**config.mk**
```make
export PLATFORM = ihp-sg13g2
export DESIGN_NAME = apb4_mem_slave_flat
export DESIGN_NICKNAME = d
export VERILOG_FILES = /design/src/rtl/apb4_mem_slave_if.sv /design/src/rtl/apb4_mem_slave.sv /design/src/flat_wrapper.sv
export SDC_FILE = /design/constraint.sdc
export NUM_CORES = 1
export LEC_CHECK = 0
export ABC_AREA = 1
export BUFFER_PORTS_ARGS = -buffer_cell sg13g2_buf_2
export CORE_AREA = 18 18 277 383
export DETAILED_ROUTE_END_ITERATION = 6
export DIE_AREA = 0 0 295 401
export PLACE_DENSITY_LB_ADDON = 0.05
export SYNTH_ARGS = -nofsm -noshare
export SYNTH_HDL_FRONTEND = slang
export SYNTH_SLANG_ARGS = --single-unit
```
**constraint.sdc**
```tcl
create_clock -name clk -period 13.52 [get_ports clk]
set_input_delay 1.352 -clock clk [delete_from_list [all_inputs] [get_ports clk]]
set_output_delay 1.352 -clock clk [all_outputs]
set_load 0.005 [all_outputs]
```
**src/rtl/apb4_mem_slave_if.sv**
```systemverilog
// APB4 bus bundle for apb4_mem_slave: requester-driven request signals and
// slave-driven response signals, with master/slave modports.
interface apb4_mem_slave_if #(
    parameter int ADDR_WIDTH = 32,
    parameter int DATA_WIDTH = 32
);
    localparam int DATA_STRB = DATA_WIDTH / 8;

    logic [ADDR_WIDTH-1:0] paddr;
    logic [2:0]            prot;
    logic                  pwrite;
    logic                  psel;
    logic                  penable;
    logic [DATA_WIDTH-1:0] pwdata;
    logic [DATA_STRB-1:0]  pstrb;
    logic                  pready;
    logic                  slverr;
    logic [DATA_WIDTH-1:0] prdata;

    modport master (
        output paddr, prot, pwrite, psel, penable, pwdata, pstrb,
        input  pready, slverr, prdata
    );

    modport slave (
        input  paddr, prot, pwrite, psel, penable, pwdata, pstrb,
        output pready, slverr, prdata
    );
endinterface

```
**src/rtl/apb4_mem_slave.sv**
```systemverilog
// Parametrised APB4 memory slave with window decode, byte strobes, PSLVERR and a
// registered wait-state FSM. Define APB4_MEM_SLAVE_PROT_CHECK_EN to reject non-secure accesses.
module apb4_mem_slave #(
    parameter int                    ADDR_WIDTH  = 32,
    parameter int                    DATA_WIDTH  = 32,
    parameter int                    MEM_DEPTH   = 16,
    parameter logic [ADDR_WIDTH-1:0] BASE_ADDR   = ADDR_WIDTH'(32'hA200_0000),
    parameter int                    WAIT_STATES = 0
) (
    input logic             clk,
    input logic             rst,
    apb4_mem_slave_if.slave bus
);
    localparam int DATA_STRB = DATA_WIDTH / 8;
    localparam int OFF_LSB   = $clog2(DATA_STRB);
    localparam int IDX_W     = $clog2(MEM_DEPTH);
    localparam logic [ADDR_WIDTH-1:0] WIN_BYTES  = ADDR_WIDTH'(MEM_DEPTH * DATA_STRB);
    localparam logic [ADDR_WIDTH-1:0] ALIGN_MASK = ADDR_WIDTH'(DATA_STRB - 1);
    localparam logic [3:0]            WAIT_LOAD  = 4'(WAIT_STATES);

    // Elaboration-time guards on the legal parameter space.
    if ((DATA_WIDTH % 8) != 0 || DATA_WIDTH < 8 || DATA_WIDTH > 64) begin : g_bad_width
        $error("apb4_mem_slave: DATA_WIDTH must be a multiple of 8 in 8..64");
    end
    if (MEM_DEPTH < 2 || (MEM_DEPTH & (MEM_DEPTH - 1)) != 0) begin : g_bad_depth
        $error("apb4_mem_slave: MEM_DEPTH must be a power of 2, >= 2");
    end
    if (WAIT_STATES < 0 || WAIT_STATES > 15) begin : g_bad_wait
        $error("apb4_mem_slave: WAIT_STATES must be in 0..15");
    end
    if ((BASE_ADDR & (WIN_BYTES - 1'b1)) != '0) begin : g_bad_base
        $error("apb4_mem_slave: BASE_ADDR must be aligned to the window size");
    end

    typedef enum logic [1:0] {
        ST_IDLE = 2'd0,
        ST_WAIT = 2'd1,
        ST_RESP = 2'd2
    } state_e;

    typedef logic [DATA_WIDTH-1:0] word_t;

    state_e             state_q,  state_d;
    logic [3:0]         cnt_q,    cnt_d;
    logic               write_q,  write_d;
    logic [IDX_W-1:0]   idx_q,    idx_d;
    logic               err_q,    err_d;
    logic               pready_q, pready_d;
    logic               slverr_q, slverr_d;
    word_t              prdata_q, prdata_d;
    word_t              mem_q [MEM_DEPTH];
    word_t              mem_d [MEM_DEPTH];

    logic [ADDR_WIDTH-1:0] off;
    logic                  dec_err;
    logic [IDX_W-1:0]      dec_idx;

    // Window decode; the offset wraps, so addresses below BASE_ADDR land far out of range.
    always_comb begin
        off     = bus.paddr - BASE_ADDR;
        dec_err = !((off < WIN_BYTES) && ((off & ALIGN_MASK) == '0));
`ifdef APB4_MEM_SLAVE_PROT_CHECK_EN
        if (bus.prot[1]) begin
            dec_err = 1'b1;
        end
`endif
        dec_idx = off[OFF_LSB +: IDX_W];
    end

    // NOTE: every signal gets a default at the top of the block so no path leaves
    // a value unassigned; otherwise synthesis infers a latch.
    always_comb begin
        state_d  = state_q;
        cnt_d    = cnt_q;
        write_d  = write_q;
        idx_d    = idx_q;
        err_d    = err_q;
        prdata_d = prdata_q;
        mem_d    = mem_q;
        pready_d = 1'b0;
        slverr_d = 1'b0;

        unique case (state_q)
            ST_IDLE: begin
                if (bus.psel && !bus.penable) begin
                    write_d = bus.pwrite;
                    idx_d   = dec_idx;
                    err_d   = dec_err;
                    cnt_d   = WAIT_LOAD;
                    if (!bus.pwrite) begin
                        prdata_d = dec_err ? '0 : mem_q[dec_idx];
                    end
                    if (WAIT_STATES > 0) begin
                        state_d = ST_WAIT;
                    end else begin
                        state_d  = ST_RESP;
                        pready_d = 1'b1;
                        slverr_d = dec_err;
                    end
                end
            end

            ST_WAIT: begin
                if (!bus.psel) begin
                    state_d = ST_IDLE;
                end else begin
                    cnt_d = cnt_q - 4'd1;
                    if (cnt_q == 4'd1) begin
                        state_d  = ST_RESP;
                        pready_d = 1'b1;
                        slverr_d = err_q;
                    end
                end
            end

            ST_RESP: begin
                state_d = ST_IDLE;
                // Data and strobes are taken from the bus on the completing edge itself.
                if (bus.psel && bus.penable && write_q && !err_q) begin
                    for (int b = 0; b < DATA_STRB; b++) begin
                        if (bus.pstrb[b]) begin
                            mem_d[idx_q][8*b +: 8] = bus.pwdata[8*b +: 8];
                        end
                    end
                end
            end

            default: begin
                state_d = ST_IDLE;
            end
        endcase
    end

    // NOTE: sequential state uses non-blocking assignments so every flop samples
    // the pre-edge value of its inputs, independent of statement order.
    always_ff @(posedge clk or posedge rst) begin
        if (rst) begin
            state_q  <= ST_IDLE;
            cnt_q    <= '0;
            write_q  <= 1'b0;
            idx_q    <= '0;
            err_q    <= 1'b0;
            pready_q <= 1'b0;
            slverr_q <= 1'b0;
            prdata_q <= '0;
            // NOTE: the storage array is cleared by reset because the block must
            // come up reading zeros; this forces flop storage rather than a RAM macro.
            for (int w = 0; w < MEM_DEPTH; w++) begin
                mem_q[w] <= '0;
            end
        end else begin
            state_q  <= state_d;
            cnt_q    <= cnt_d;
            write_q  <= write_d;
            idx_q    <= idx_d;
            err_q    <= err_d;
            pready_q <= pready_d;
            slverr_q <= slverr_d;
            prdata_q <= prdata_d;
            mem_q    <= mem_d;
        end
    end

    assign bus.pready = pready_q;
    assign bus.slverr = slverr_q;
    assign bus.prdata = prdata_q;

endmodule

```
**src/flat_wrapper.sv**
```systemverilog
// flat-port wrapper written by rule: the top's interface ports become plain ports
module apb4_mem_slave_flat 
#(
    parameter int                    ADDR_WIDTH  = 32,
    parameter int                    DATA_WIDTH  = 32,
    parameter int                    MEM_DEPTH   = 16,
    parameter logic [ADDR_WIDTH-1:0] BASE_ADDR   = ADDR_WIDTH'(32'hA200_0000),
    parameter int                    WAIT_STATES = 0
)
  (clk, rst, bus_paddr, bus_prot, bus_pwrite, bus_psel, bus_penable, bus_pwdata, bus_pstrb, bus_pready, bus_slverr, bus_prdata);
  apb4_mem_slave_if #(.ADDR_WIDTH(ADDR_WIDTH), .DATA_WIDTH(DATA_WIDTH)) bus_i ();
  input logic clk;
  input logic rst;
  input wire logic [$bits(bus_i.paddr)-1:0] bus_paddr;
  input wire logic [$bits(bus_i.prot)-1:0] bus_prot;
  input wire logic [$bits(bus_i.pwrite)-1:0] bus_pwrite;
  input wire logic [$bits(bus_i.psel)-1:0] bus_psel;
  input wire logic [$bits(bus_i.penable)-1:0] bus_penable;
  input wire logic [$bits(bus_i.pwdata)-1:0] bus_pwdata;
  input wire logic [$bits(bus_i.pstrb)-1:0] bus_pstrb;
  output wire logic [$bits(bus_i.pready)-1:0] bus_pready;
  output wire logic [$bits(bus_i.slverr)-1:0] bus_slverr;
  output wire logic [$bits(bus_i.prdata)-1:0] bus_prdata;
  assign bus_i.paddr = bus_paddr;
  assign bus_i.prot = bus_prot;
  assign bus_i.pwrite = bus_pwrite;
  assign bus_i.psel = bus_psel;
  assign bus_i.penable = bus_penable;
  assign bus_i.pwdata = bus_pwdata;
  assign bus_i.pstrb = bus_pstrb;
  assign bus_pready = bus_i.pready;
  assign bus_slverr = bus_i.slverr;
  assign bus_prdata = bus_i.prdata;
  apb4_mem_slave #(.ADDR_WIDTH(ADDR_WIDTH), .DATA_WIDTH(DATA_WIDTH), .MEM_DEPTH(MEM_DEPTH), .BASE_ADDR(BASE_ADDR), .WAIT_STATES(WAIT_STATES)) u_core (.clk(clk), .rst(rst), .bus(bus_i));
endmodule
```
After elaboration in Yosys (flattened, before gate mapping):

Index checks and enable logic that the tools add are counted.

* order comparisons: 4
* add/subtract/negate cells: 2
* mux-type cells: 41
* reductions and logical operators: 17
* bitwise logic cells: 3
* equality and inequality tests: 6

Operator list (number)
* 512-bit 2-to-1 mux: 10
* 512-bit bitwise mux: 4
* 32-bit demux with 4-bit select: 4
* 32-bit binary-select mux with 4-bit select: 1
* 32-bit 2-to-1 mux: 4
* 32-bit logical NOT: 1
* 32-bit by 7-bit less-than comparator with 1-bit output, second input constant: 1
* 32-bit subtractor, second input constant: 1
* 24-bit 2-to-1 mux: 1
* 16-bit 2-to-1 mux: 1
* 5-bit greater-or-equal comparator, second input constant: 2
* 4-bit NOT with 5-bit output: 2
* 4-bit 2-to-1 mux: 2
* 8-bit 2-to-1 mux: 1
* 4-bit one-hot mux with 2 select lines: 1
* 1-bit logical AND: 6
* 1-bit 2-to-1 mux: 6
* 2-bit 2-to-1 mux: 3
* 2-bit AND reduction: 3
* 3-bit AND reduction: 2
* 5-bit by 1-bit less-than comparator with 1-bit output, second input constant: 1
* 4-bit by 1-bit == test with 1-bit output, second input constant: 1
* 1-bit one-hot mux with 2 select lines: 2
* 2-bit one-hot mux with 2 select lines: 1
* other kinds (10): 12

* word-level logic and storage cells: 97
* output and inout bits: 34
* register bits: 558

Longest topological paths before layout:

Gate-level depths: netlist (run 1).

* depth in word-level cells: 19
* mapped depth: 11
* mapped depth without buffers: 7

Least setup slack after synthesis (run 1):

No wires, ideal clock.

* kind: input port to flip-flop
* start: input bus_penable
* end: register u_core.mem_q[0] (netlist name)
* required time: 13.394 ns
* path buffers: 5
* path slack: 11.282 ns
* stages on the path: 11
* data arrival time: 2.112 ns
* library setup time: 0.126 ns
* cells stage by stage: nor2b_2 nand4_1 buf_4 nor2b_2 buf_8 buf_16 nand2_2 buf_8 buf_16 nand2_1 o21ai_1

* cells in the longest elaborated chain, start to end: 4

Ends and longest elaborated chain
* start: declaration: RTL line flat_wrapper.sv:18 `input wire logic [$bits(bus_i.penable)-1:0] bus_penable;`
* 1-bit logical AND (3 in series): RTL line apb4_mem_slave.sv:119 `if (bus.psel && bus.penable && write_q && !err_q) begin`
* 2-bit AND reduction (no line)
* end signal: assignment: RTL line apb4_mem_slave.sv:160 `mem_q <= mem_d;`
* end: declaration: RTL line apb4_mem_slave.sv:51 `word_t mem_q [MEM_DEPTH];`

No other way between the ends.
A chain may end at the register's enable or synchronous reset.

==> impl_metrics.csv, run 1 <==
group,metric,value,unit
outcome,status,"complete, but fails checks",
outcome,violations,"fanout limit",
layout,antenna_cells,0,
timing,drv_fanout,1,
layout,fin_cells,3467,
clock_tree,cts_resized,0,
placed_design,numPlacedInstances,3368,
timing,fin_ws,10.26,ns
logic_synthesis,syn_area,50900,sq um
logic_synthesis,yosys_register_bits,553,
worst_setup_path,required,13.66,ns
drt,drt_pass1_iterations,5,
timing,skew,0.00677,ns
clock_tree,clock-sinks,553,
floorplanning,chipWidth,295,um
clock_tree,clk_pin_slew_worst_paths,0.02,ns
layout,drive_above_1_share,0.0790,
timing,max_freq,0.307,GHz
drt,metal4_wirelength,2.78,mm
clock_tree,cts_setup_buffers,0,
floorplanning,dieArea,118000,sq um
global_route,grt_usage,0.105,
timing,whs,0.286,ns
placed_design,portBuffers,106,
timing,fin_crit_sh,0.241,
drt,drt-metal2-wl,52.1,mm
timing,finalCriticalPeriod,3.26,ns
drt,drc,0,
logic_synthesis,ys_seq_area_frac,0.532,
floorplanning,core,93900,sq um
logic_synthesis,synth.avg_cell_area,16.4,sq um
logic_synthesis,yosys.cell_types.count,22,
timing,relSlewSlack,0.774,
clock_tree,cts_hold_buf,0,
global_route,grt-ovfl-total,0,
global_route,grt_pass1_vias,22408,
worst_setup_path,start_kind,"input pin",
power,p_per_area,74.0,nW/um^2
drt,detail-route-antenna-nets,0,
clock_tree,cts_buffers,87,
clock_tree,clk_latency,0.33,ns
placed_design,pre_cts_ws,9.92,ns
global_route,grt_pass1_wl,151,mm
worst_setup_path,cp_max_fo,8,
timing,tns,0,ns
floorplanning,rows,96,
drt,viasPerCell,6.38,
worst_setup_path,end_kind,"async pin",
worst_setup_path,arrival,3.40,ns
floorplanning,start_util,0.542,
placed_design,dpl.hpwl,72.5,mm
power,p_leak,2760,nW
logic_synthesis,synth_nets,3174,
drt,drt_iter0_drc,1068,
drt,route.metal3.wl,41.1,mm
worst_hold_path,hold_path.class,"flip-flop to flip-flop",
timing,setup_viol,0,
clock_tree,cts_buffer_depth,3,
global_route,antenna_found_initial,0,
timing,hold_viol,0,
placed_design,place_congestion,0.476,
logic_synthesis,ys_warn_count,1,
power,p_total,0.00401,W
clock_tree,tritoncts,"done",
floorplanning,io_pins,110,
floorplanning,die_y,401,um
timing,finalMaxSlewViolations,0,
layout,fillers,5116,
timing,rsz0062_at_grt,"no",
worst_setup_path,worst-setup-path-type,"input pin to async pin",
clock_tree,root_buffer,"buf_16",
drt,vias,22130,
floorplanning,nWellTaps,0,
layout,area_growth,6.39,%
drt,post_drt_wl_per_cell,27.7,um
clock_tree,cts_htree_levels,4,
power,vdd_drop_max,2.96,mV
drt,routed_wirelength,96.0,mm
global_route,grt_max_degree,17,
layout,nets,3533,
timing,worst_slew_pin_slew,0.567,ns
logic_synthesis,synthesis.instances,3098,
run,drv_cap,0,
layout by cell type (no fill, tap or decap), types with 14 or more instances in the layout:
cell type,instances
nand2_2,40
nor2_1,14
inv_1,40
buf_2,106
dfrbpq_1,553
nand2_1,1131
o21ai_1,518
nand3_1,481
buf_1,450
buf_16,98
nor2_2,16
through the flow:
step	utilization	area (sq um)
final	0.577	54200
after global routing	0.577	54200
after CTS	0.577	54200
after detailed placement	0.530	49700
after global placement	0.530	49700
after floorplan	-	50900
report_power, final:
| part | internal (W) | switching (W) | total (W) |
|---|---|---|---|
| Clock | 0.00105 | 0.000507 | 0.00156 |
| Combinational | 0.0000492 | 0.000115 | 0.000165 |
| Sequential | 0.00227 | 0.0000134 | 0.00228 |
sequential cells by signal, indices dropped and copies added, names as in the netlist:
signal and flops:
u_core.err_q 1, u_core.bus.pready 1, u_core.write_q 1, u_core.bus.prdata 32, u_core.mem_q 512, u_core.bus.slverr 1
u_core.state_q 1, u_core.idx_q 4
per-layer routing:
layer | share of wire | GRT usage | vias up
Metal1 | - | - | 11345
Metal2 | 0.54 | 0.265 | 10334
Metal3 | 0.43 | 0.164 | 447
Metal4 | 0.029 | 0.00146 | 4
Metal5 | 0.00017 | 0 | -
worst max-delay path, cell delays in order:
cell	delay [ns]
buf_2	0.06
inv_1	0.17
buf_1	0.26
buf_1	0.29
buf_1	0.25
buf_1	0.26
buf_1	0.25
buf_1	0.24
buf_1	0.27
cell families (layout without fill, tap and decap cells):
logic type / after synthesis / in the layout / share of synthesized area
simple gates: 1696 / 1696 / 0.264
flops: 553 / 553 / 0.532
buf+inv: 331 / 700 / 0.112
compound gates: 518 / 518 / 0.0923
area by class of cell:
type,instances,area (sq um),area share
clock buffer,98,4450,0.0820
clock inverter,1,5.44,0.000100
inverter,45,259,0.00479
multi-input combinational,2214,18100,0.335
sequential,553,27100,0.500
timing repair buffer,556,4230,0.0780
synthesized netlist by cell type (all sizes together):
cell,count,area share
buf,286,0.11
dfrbpq,553,0.53
inv,45,0.0051
nand2,1171,0.17
nand2b,2,0.00046
nand3,481,0.086
nand4,1,0.00021
nor2,30,0.0054
nor2b,7,0.0016
nor3,4,0.0010
o21ai,518,0.092
final timing paths:
| path | cells past startpoint | to | slack (ns) | start |
|---|---|---|---|---|
| setup / recovery | 9 | u_core.mem_q[488]$_DFFE_PP0P_ | 10.26 | rst |
| hold / removal | 2 | u_core.mem_q[177]$_DFFE_PP0P_ | 0.29 | u_core.mem_q[177]$_DFFE_PP0P_ |
| setup reg to reg | 9 | u_core.mem_q[150]$_DFFE_PP0P_ | 11.38 | u_core.err_q$_DFFE_PP0P_ |
| hold reg to reg | 2 | u_core.mem_q[177]$_DFFE_PP0P_ | 0.29 | u_core.mem_q[177]$_DFFE_PP0P_ |
| max in group clk | 14 | u_core.bus.prdata[15]$_DFFE_PP0P_ | 10.38 | bus_paddr[2] |
| min in group asynchronous | 2 | u_core.bus.prdata[28]$_DFFE_PP0P_ | 1.41 | rst |
(Power assumes the default switching activity.)
==> run 2, diff against run 1 <==
Clock period 13.52 ns to 2.64 ns, I/O delays scaled along.
==> run 2 against run 1 <==
The run still ends with fanout limit unresolved. Non-clock buffer count up 22. First-iteration DRC count grew 3.5%. Critical path type is now flip-flop to flip-flop. Critical endpoint is now u_core.mem_q[136]$_DFFE_PP0P_. Critical path depth unchanged. Core utilization rose by 0.23 points.
==> impl_metrics.csv, run 2 (same netlist as run 1, synthesis figures left out) <==
group,metric,value,unit
drt,viasPerCell,6.44,
drt,drt-metal2-wl,53.6,mm
clock_tree,tritoncts,"done",
clock_tree,cts_htree_levels,4,
power,p_per_area,377,nW/um^2
timing,fin_crit_sh,0.674,
layout,multiInputGateArea,18100,sq um
drt,drt_iter0_drc,1105,
timing,relSlewSlack,0.833,
worst_setup_path,timing.rr.start,"u_core.err_q$_DFFE_PP0P_",
floorplanning,start_util,0.542,
timing,tns,0,ns
global_route,grt_pass1_wl,152,mm
layout,final_util,0.579,
clock_tree,clk_pin_slew_worst_paths,0.02,ns
run,drv_cap,0,
timing,finalCriticalPeriod,1.78,ns
layout,layout_common_cells,"nand2_1, dfrbpq_1, o21ai_1, nand3_1, buf_1",
floorplanning,rows,96,
drt,detail-route-antenna-nets,0,
drt,metal4_wirelength,3.09,mm
worst_setup_path,critPathLaunch,"u_core.err_q$_DFFE_PP0P_",
floorplanning,io_pins,110,
clock_tree,clock-sinks,553,
global_route,grt-ovfl-total,0,
timing,skew,0.00675,ns
drt,route.metal3.wl,41.2,mm
layout,drive_above_1_share,0.0828,
timing,hold_viol,0,
layout,area_growth,6.82,%
worst_hold_path,hold_path.class,"input pin to flip-flop",
drt,post_drt_wl_per_cell,28.1,um
floorplanning,dieArea,118000,sq um
floorplanning,chipWidth,295,um
timing,rsz0062_at_grt,"no",
layout,final_common_cell,"nand2_1",
placed_design,place_congestion,0.480,
clock_tree,cts_setup_buffers,0,
layout,seq_area,27100,sq um
timing,worst_slew_pin_slew,0.419,ns
layout,nets,3555,
outcome,status,"complete, but fails checks",
clock_tree,clk_latency,0.33,ns
layout,largest_register_ffs,512,
outcome,violations,"fanout limit",
timing,max_freq,0.562,GHz
power,p_leak,2750,nW
clock_tree,root_buffer,"buf_16",
timing,fin_ws,0.862,ns
global_route,grt_pass1_vias,22363,
drt,routed_wirelength,97.9,mm
clock_tree,cts_buffer_depth,3,
worst_setup_path,required,2.83,ns
drt,vias,22465,
timing,setup_viol,0,
layout,top_register,"u_core.mem_q",
worst_setup_path,end_kind,"flip-flop",
layout,fillers,5130,
timing,drv_fanout,1,
global_route,grt_max_degree,17,
worst_setup_path,start_kind,"flip-flop",
floorplanning,core,93900,sq um
clock_tree,cts_resized,0,
layout,antenna_cells,0,
floorplanning,nWellTaps,0,
power,p_total,0.0205,W
clock_tree,cts_hold_buf,0,
worst_setup_path,arrival,1.96,ns
drt,drc,0,
placed_design,dpl.hpwl,74.0,mm
worst_hold_path,hold_start,"bus_penable",
clock_tree,cts_buffers,87,
global_route,grt_usage,0.107,
worst_setup_path,cp_max_fo,8,
global_route,antenna_found_initial,0,
power,vdd_drop_max,21.7,mV
timing,finalMaxSlewViolations,0,
drt,drt_pass1_iterations,5,
worst_setup_path,worst-setup-path-type,"flip-flop to flip-flop",
placed_design,portBuffers,106,
floorplanning,die_y,401,um
placed_design,pre_cts_ws,0.646,ns
==> run 2: changes by cell type in the layout (fill, tap and decap cells not counted) <==
cell,delta
buf_8,+1
buf_2,+12
buf_4,+1
inv_8,+1
inv_1,-1
buf_1,+8
==> run 2: layout make-up <==
class	count	share of cell area
clock buffer	98	0.0817
inverter	45	0.00500
timing repair buffer	578	0.0815
sequential	553	0.498
multi-input combinational	2214	0.334
clock inverter	1	0.000100
==> run 2: power breakdown <==
group	switching (W)	internal, W
clock	0.00258	0.00538
combinational	0.000599	0.000261
sequential	0.0000692	0.0116
==> run 2: metal layers <==
| layer | vias to the layer above | part of all wire | GRT usage |
|---|---|---|---|
| Metal1 | 11415 | - | - |
| Metal2 | 10599 | 0.55 | 0.275 |
| Metal3 | 451 | 0.42 | 0.161 |
| Metal4 | 0 | 0.032 | 0.00210 |
| Metal5 | - | 0 | 0 |
==> run 2: per-stage QoR <==
stage | area, sq um | std cells | hold slack [ns]
after global routing | 54400 | 3489 | 0.0330
final | 54400 | 3489 | 0.0863
after detailed placement | 49900 | 3390 | 0.281
after global placement | 49900 | 3390 | 0.277
after CTS | 54400 | 3489 | 0.0267
after floorplan | 50900 | 3098 | 0.260
==> run 2: worst max-delay path, stage by stage (launching register included) <==
cell	delay, ns
dfrbpq_1	0.18
nor2b_2	0.05
nand4_1	0.10
buf_1	0.22
nor2b_2	0.21
buf_1	0.24
nand2_1	0.17
buf_1	0.16
buf_1	0.17
o21ai_1	0.13
==> run 2: worst paths after layout <==
kind	end	slack [ns]	depth (start not counted)
max	u_core.mem_q[136]$_DFFE_PP0P_	0.86	9
min	u_core.state_q[1]$_DFFE_PP0P_	0.09	2
max reg2reg	u_core.mem_q[136]$_DFFE_PP0P_	0.86	9
min reg2reg	u_core.state_q[1]$_DFFE_PP0P_	0.28	1
max in group asynchronous	u_core.mem_q[369]$_DFFE_PP0P_	1.53	6
min in group asynchronous	u_core.mem_q[318]$_DFFE_PP0P_	0.29	3
==> run 3, diff against run 2 <==
Settings changed: ABC_AREA 1 to 0, CORE_AREA 18 18 277 383 to 18 18 271 374, DIE_AREA 0 0 295 401 to 0 0 289 392.
Clock period 2.64 ns to 1.4 ns, I/O delays scaled along.
==> run 3 against run 2 <==
The flow still finishes with violations (fanout limit). Largest power group unchanged. Critical path type unchanged. Die area fell by 4.2%. Global-route usage decreased by 0.16 points. Worst setup slack worse by 0.78 ns.
==> impl_metrics.csv, run 3 <==
group,metric,value,unit
clock_tree,cts_buffers,87,
timing,drv_fanout,1,
logic_synthesis,synthTopCellsByArea,"dfrbpq_1, mux2_1, mux4_1",
power,p_total,0.0381,W
drt,metal4_wirelength,727,um
timing,fin_ws,0.0771,ns
worst_setup_path,start_kind,"flip-flop",
worst_hold_path,hold_path.class,"input pin to flip-flop",
placed_design,place_congestion,0.479,
logic_synthesis,yosys_register_bits,553,
logic_synthesis,synth_comb_area_leader,"multiplexers",
logic_synthesis,synth_nets,1891,
placed_design,dpl.hpwl,64.3,mm
worst_setup_path,cp_max_fo,8,
power,p_per_area,684,nW/um^2
global_route,grt_pass1_vias,17252,
global_route,antenna_found_initial,0,
drt,routed_wirelength,91.3,mm
layout,antenna_cells,0,
layout,largest_register_ffs,512,
logic_synthesis,ys_warn_count,1,
placed_design,pre_cts_ws,-0.149,ns
timing,rsz0062_at_grt,"yes",
timing,skew,0.00697,ns
logic_synthesis,yosys.cell_types.count,26,
timing,relSlewSlack,0.834,
layout,drive_above_1_share,0.192,
worst_setup_path,required,1.60,ns
clock_tree,cts_htree_levels,4,
placed_design,numPlacedInstances,2082,
layout,layout_common_cells,"mux2_1, dfrbpq_1, buf_1, buf_2, buf_16",
floorplanning,dieArea,113000,sq um
layout,seq_area,27100,sq um
layout,top_register,"u_core.mem_q",
logic_synthesis,synth_mux_area_frac,0.318,
clock_tree,cts_buffer_depth,3,
global_route,grt_usage,0.105,
global_route,grt_pass1_wl,136,mm
global_route,grt-ovfl-total,0,
timing,setup_viol,0,
logic_synthesis,synth_ff_type,"dfrbpq_1",
worst_setup_path,worst-setup-path-type,"flip-flop to flip-flop",
worst_setup_path,end_kind,"flip-flop",
logic_synthesis,synthesis.instances,1815,
worst_setup_path,path_buf_inv,2,
logic_synthesis,ys_seq_area_frac,0.558,
floorplanning,core,88800,sq um
drt,route.metal3.wl,40.5,mm
logic_synthesis,synthTopCellsByCount,"mux2_1, dfrbpq_1, mux4_1, o21ai_1, buf_8",
run,drv_cap,0,
drt,vias,15549,
clock_tree,root_buffer,"buf_16",
layout,fin_cells,2213,
logic_synthesis,yosysMostFrequentCell,"mux2_1",
drt,drt_iter0_drc,814,
power,vdd_drop_max,9.12,mV
logic_synthesis,synth_top_area_share,0.558,
outcome,violations,"fanout limit",
drt,drc,0,
global_route,grt_max_degree,17,
layout,fillers,3934,
layout,area_growth,14.7,%
clock_tree,clk_pin_slew_worst_paths,0.02,ns
layout,multiInputGateArea,18200,sq um
drt,drt_pass1_iterations,4,
timing,hold_viol,0,
floorplanning,start_util,0.547,
power,p_leak,2550,nW
logic_synthesis,synth_xor_area_frac,0,
floorplanning,rows,93,
floorplanning,io_pins,110,
worst_setup_path,critPathTopFamily,"simple AND/OR/NAND/NOR gates",
clock_tree,clock-sinks,553,
timing,finalMaxSlewViolations,0,
logic_synthesis,synth_compound_area_frac,0.0181,
clock_tree,tritoncts,"done",
layout,nets,2279,
drt,detail-route-antenna-nets,0,
layout,final_common_cell,"mux2_1",
drt,viasPerCell,7.03,
logic_synthesis,syn_area,48600,sq um
timing,fin_crit_sh,0.945,
layout,final_util,0.628,
floorplanning,die_y,392,um
timing,max_freq,0.756,GHz
logic_synthesis,yosysTopAreaCell,"dfrbpq_1",
worst_setup_path,arrival,1.52,ns
logic_synthesis,synthSimpleGateAreaFrac,0.0379,
timing,finalCriticalPeriod,1.32,ns
worst_setup_path,path_cells,"nor2b_1, nand3_1, buf_1, nor2_2, buf_8, mux2_1",
worst_setup_path,slowest_delay,0.26,ns
floorplanning,chipWidth,289,um
timing,worst_slew_pin_slew,0.416,ns
drt,post_drt_wl_per_cell,41.3,um
floorplanning,nWellTaps,0,
worst_setup_path,slowest_stage,"dfrbpq_1",
outcome,status,"complete, but fails checks",
drt,drt-metal2-wl,50.1,mm
logic_synthesis,synth.avg_cell_area,26.8,sq um
clock_tree,clk_latency,0.33,ns
placed_design,portBuffers,106,
run 3: cell type report:
| class | instances | share of cell area |
|---|---|---|
| multi-input combinational | 1043 | 0.326 |
| clock buffer | 98 | 0.0798 |
| timing repair buffer | 512 | 0.107 |
| inverter | 6 | 0.00111 |
| sequential | 553 | 0.486 |
| clock inverter | 1 | 0.0000977 |
run 3: kinds of logic (layout without fill, tap and decap cells):
| logic type | after synthesis | count (layout) |
|---|---|---|
| simple gates | 200 | 200 |
| mux | 746 | 746 |
| flops | 553 | 553 |
| compound gates | 97 | 97 |
| buf+inv | 219 | 617 |
run 3: final timing paths:
kind | from | end | slack, ns | depth (start not counted)
max | u_core.idx_q[0]$_DFFE_PP0P_ | u_core.mem_q[84]$_DFFE_PP0P_ | 0.08 | 6
min | bus_pwdata[31] | u_core.mem_q[479]$_DFFE_PP0P_ | 0.05 | 2
max reg2reg | u_core.idx_q[0]$_DFFE_PP0P_ | u_core.mem_q[84]$_DFFE_PP0P_ | 0.08 | 6
min reg2reg | u_core.bus.prdata[6]$_DFFE_PP0P_ | u_core.bus.prdata[6]$_DFFE_PP0P_ | 0.28 | 2
max in group asynchronous | rst | u_core.mem_q[318]$_DFFE_PP0P_ | 0.76 | 4
min in group asynchronous | rst | u_core.mem_q[251]$_DFFE_PP0P_ | 0.18 | 3
run 3: worst register-to-register path: stages (launching register included):
cell,delay (ns)
dfrbpq_1,0.26
nor2b_1,0.26
nand3_1,0.13
buf_1,0.16
nor2_2,0.10
buf_8,0.12
mux2_1,0.17
run 3: power by group:
| group | switching (W) | internal, W | total (W) |
|---|---|---|---|
| Combinational | 0.000790 | 0.000761 | 0.00155 |
| Sequential | 0.0000407 | 0.0215 | 0.0215 |
| Clock | 0.00488 | 0.0102 | 0.0150 |
run 3: timing repair:
item	CTS	global route
endpoints found under the hold margin	48	1
hold buffers	23	1
gates resized for setup	0	5
setup buffers	2	6
setup endpoints to repair	19	177
pin swaps	1	2
run 3: layer usage:
metal	track usage	vias to the layer above	part of all wire
Metal2	0.264	7608	0.55
Metal4	0.000378	0	0.0080
Metal3	0.167	103	0.44
Metal1	-	7838	-
Metal5	0	-	0
run 3: stage by stage:
step	area (sq um)	hold WS, ns	setup TNS, ns
6_report	55700	0.0491	0
5_1_grt	55700	0.000524	-0.657
4_1_cts	55600	0.000404	0
3_5_place_dp	50800	0.276	-1.10
3_3_place_gp	50800	0.270	-0.500
2_1_floorplan	48600	0.195	0
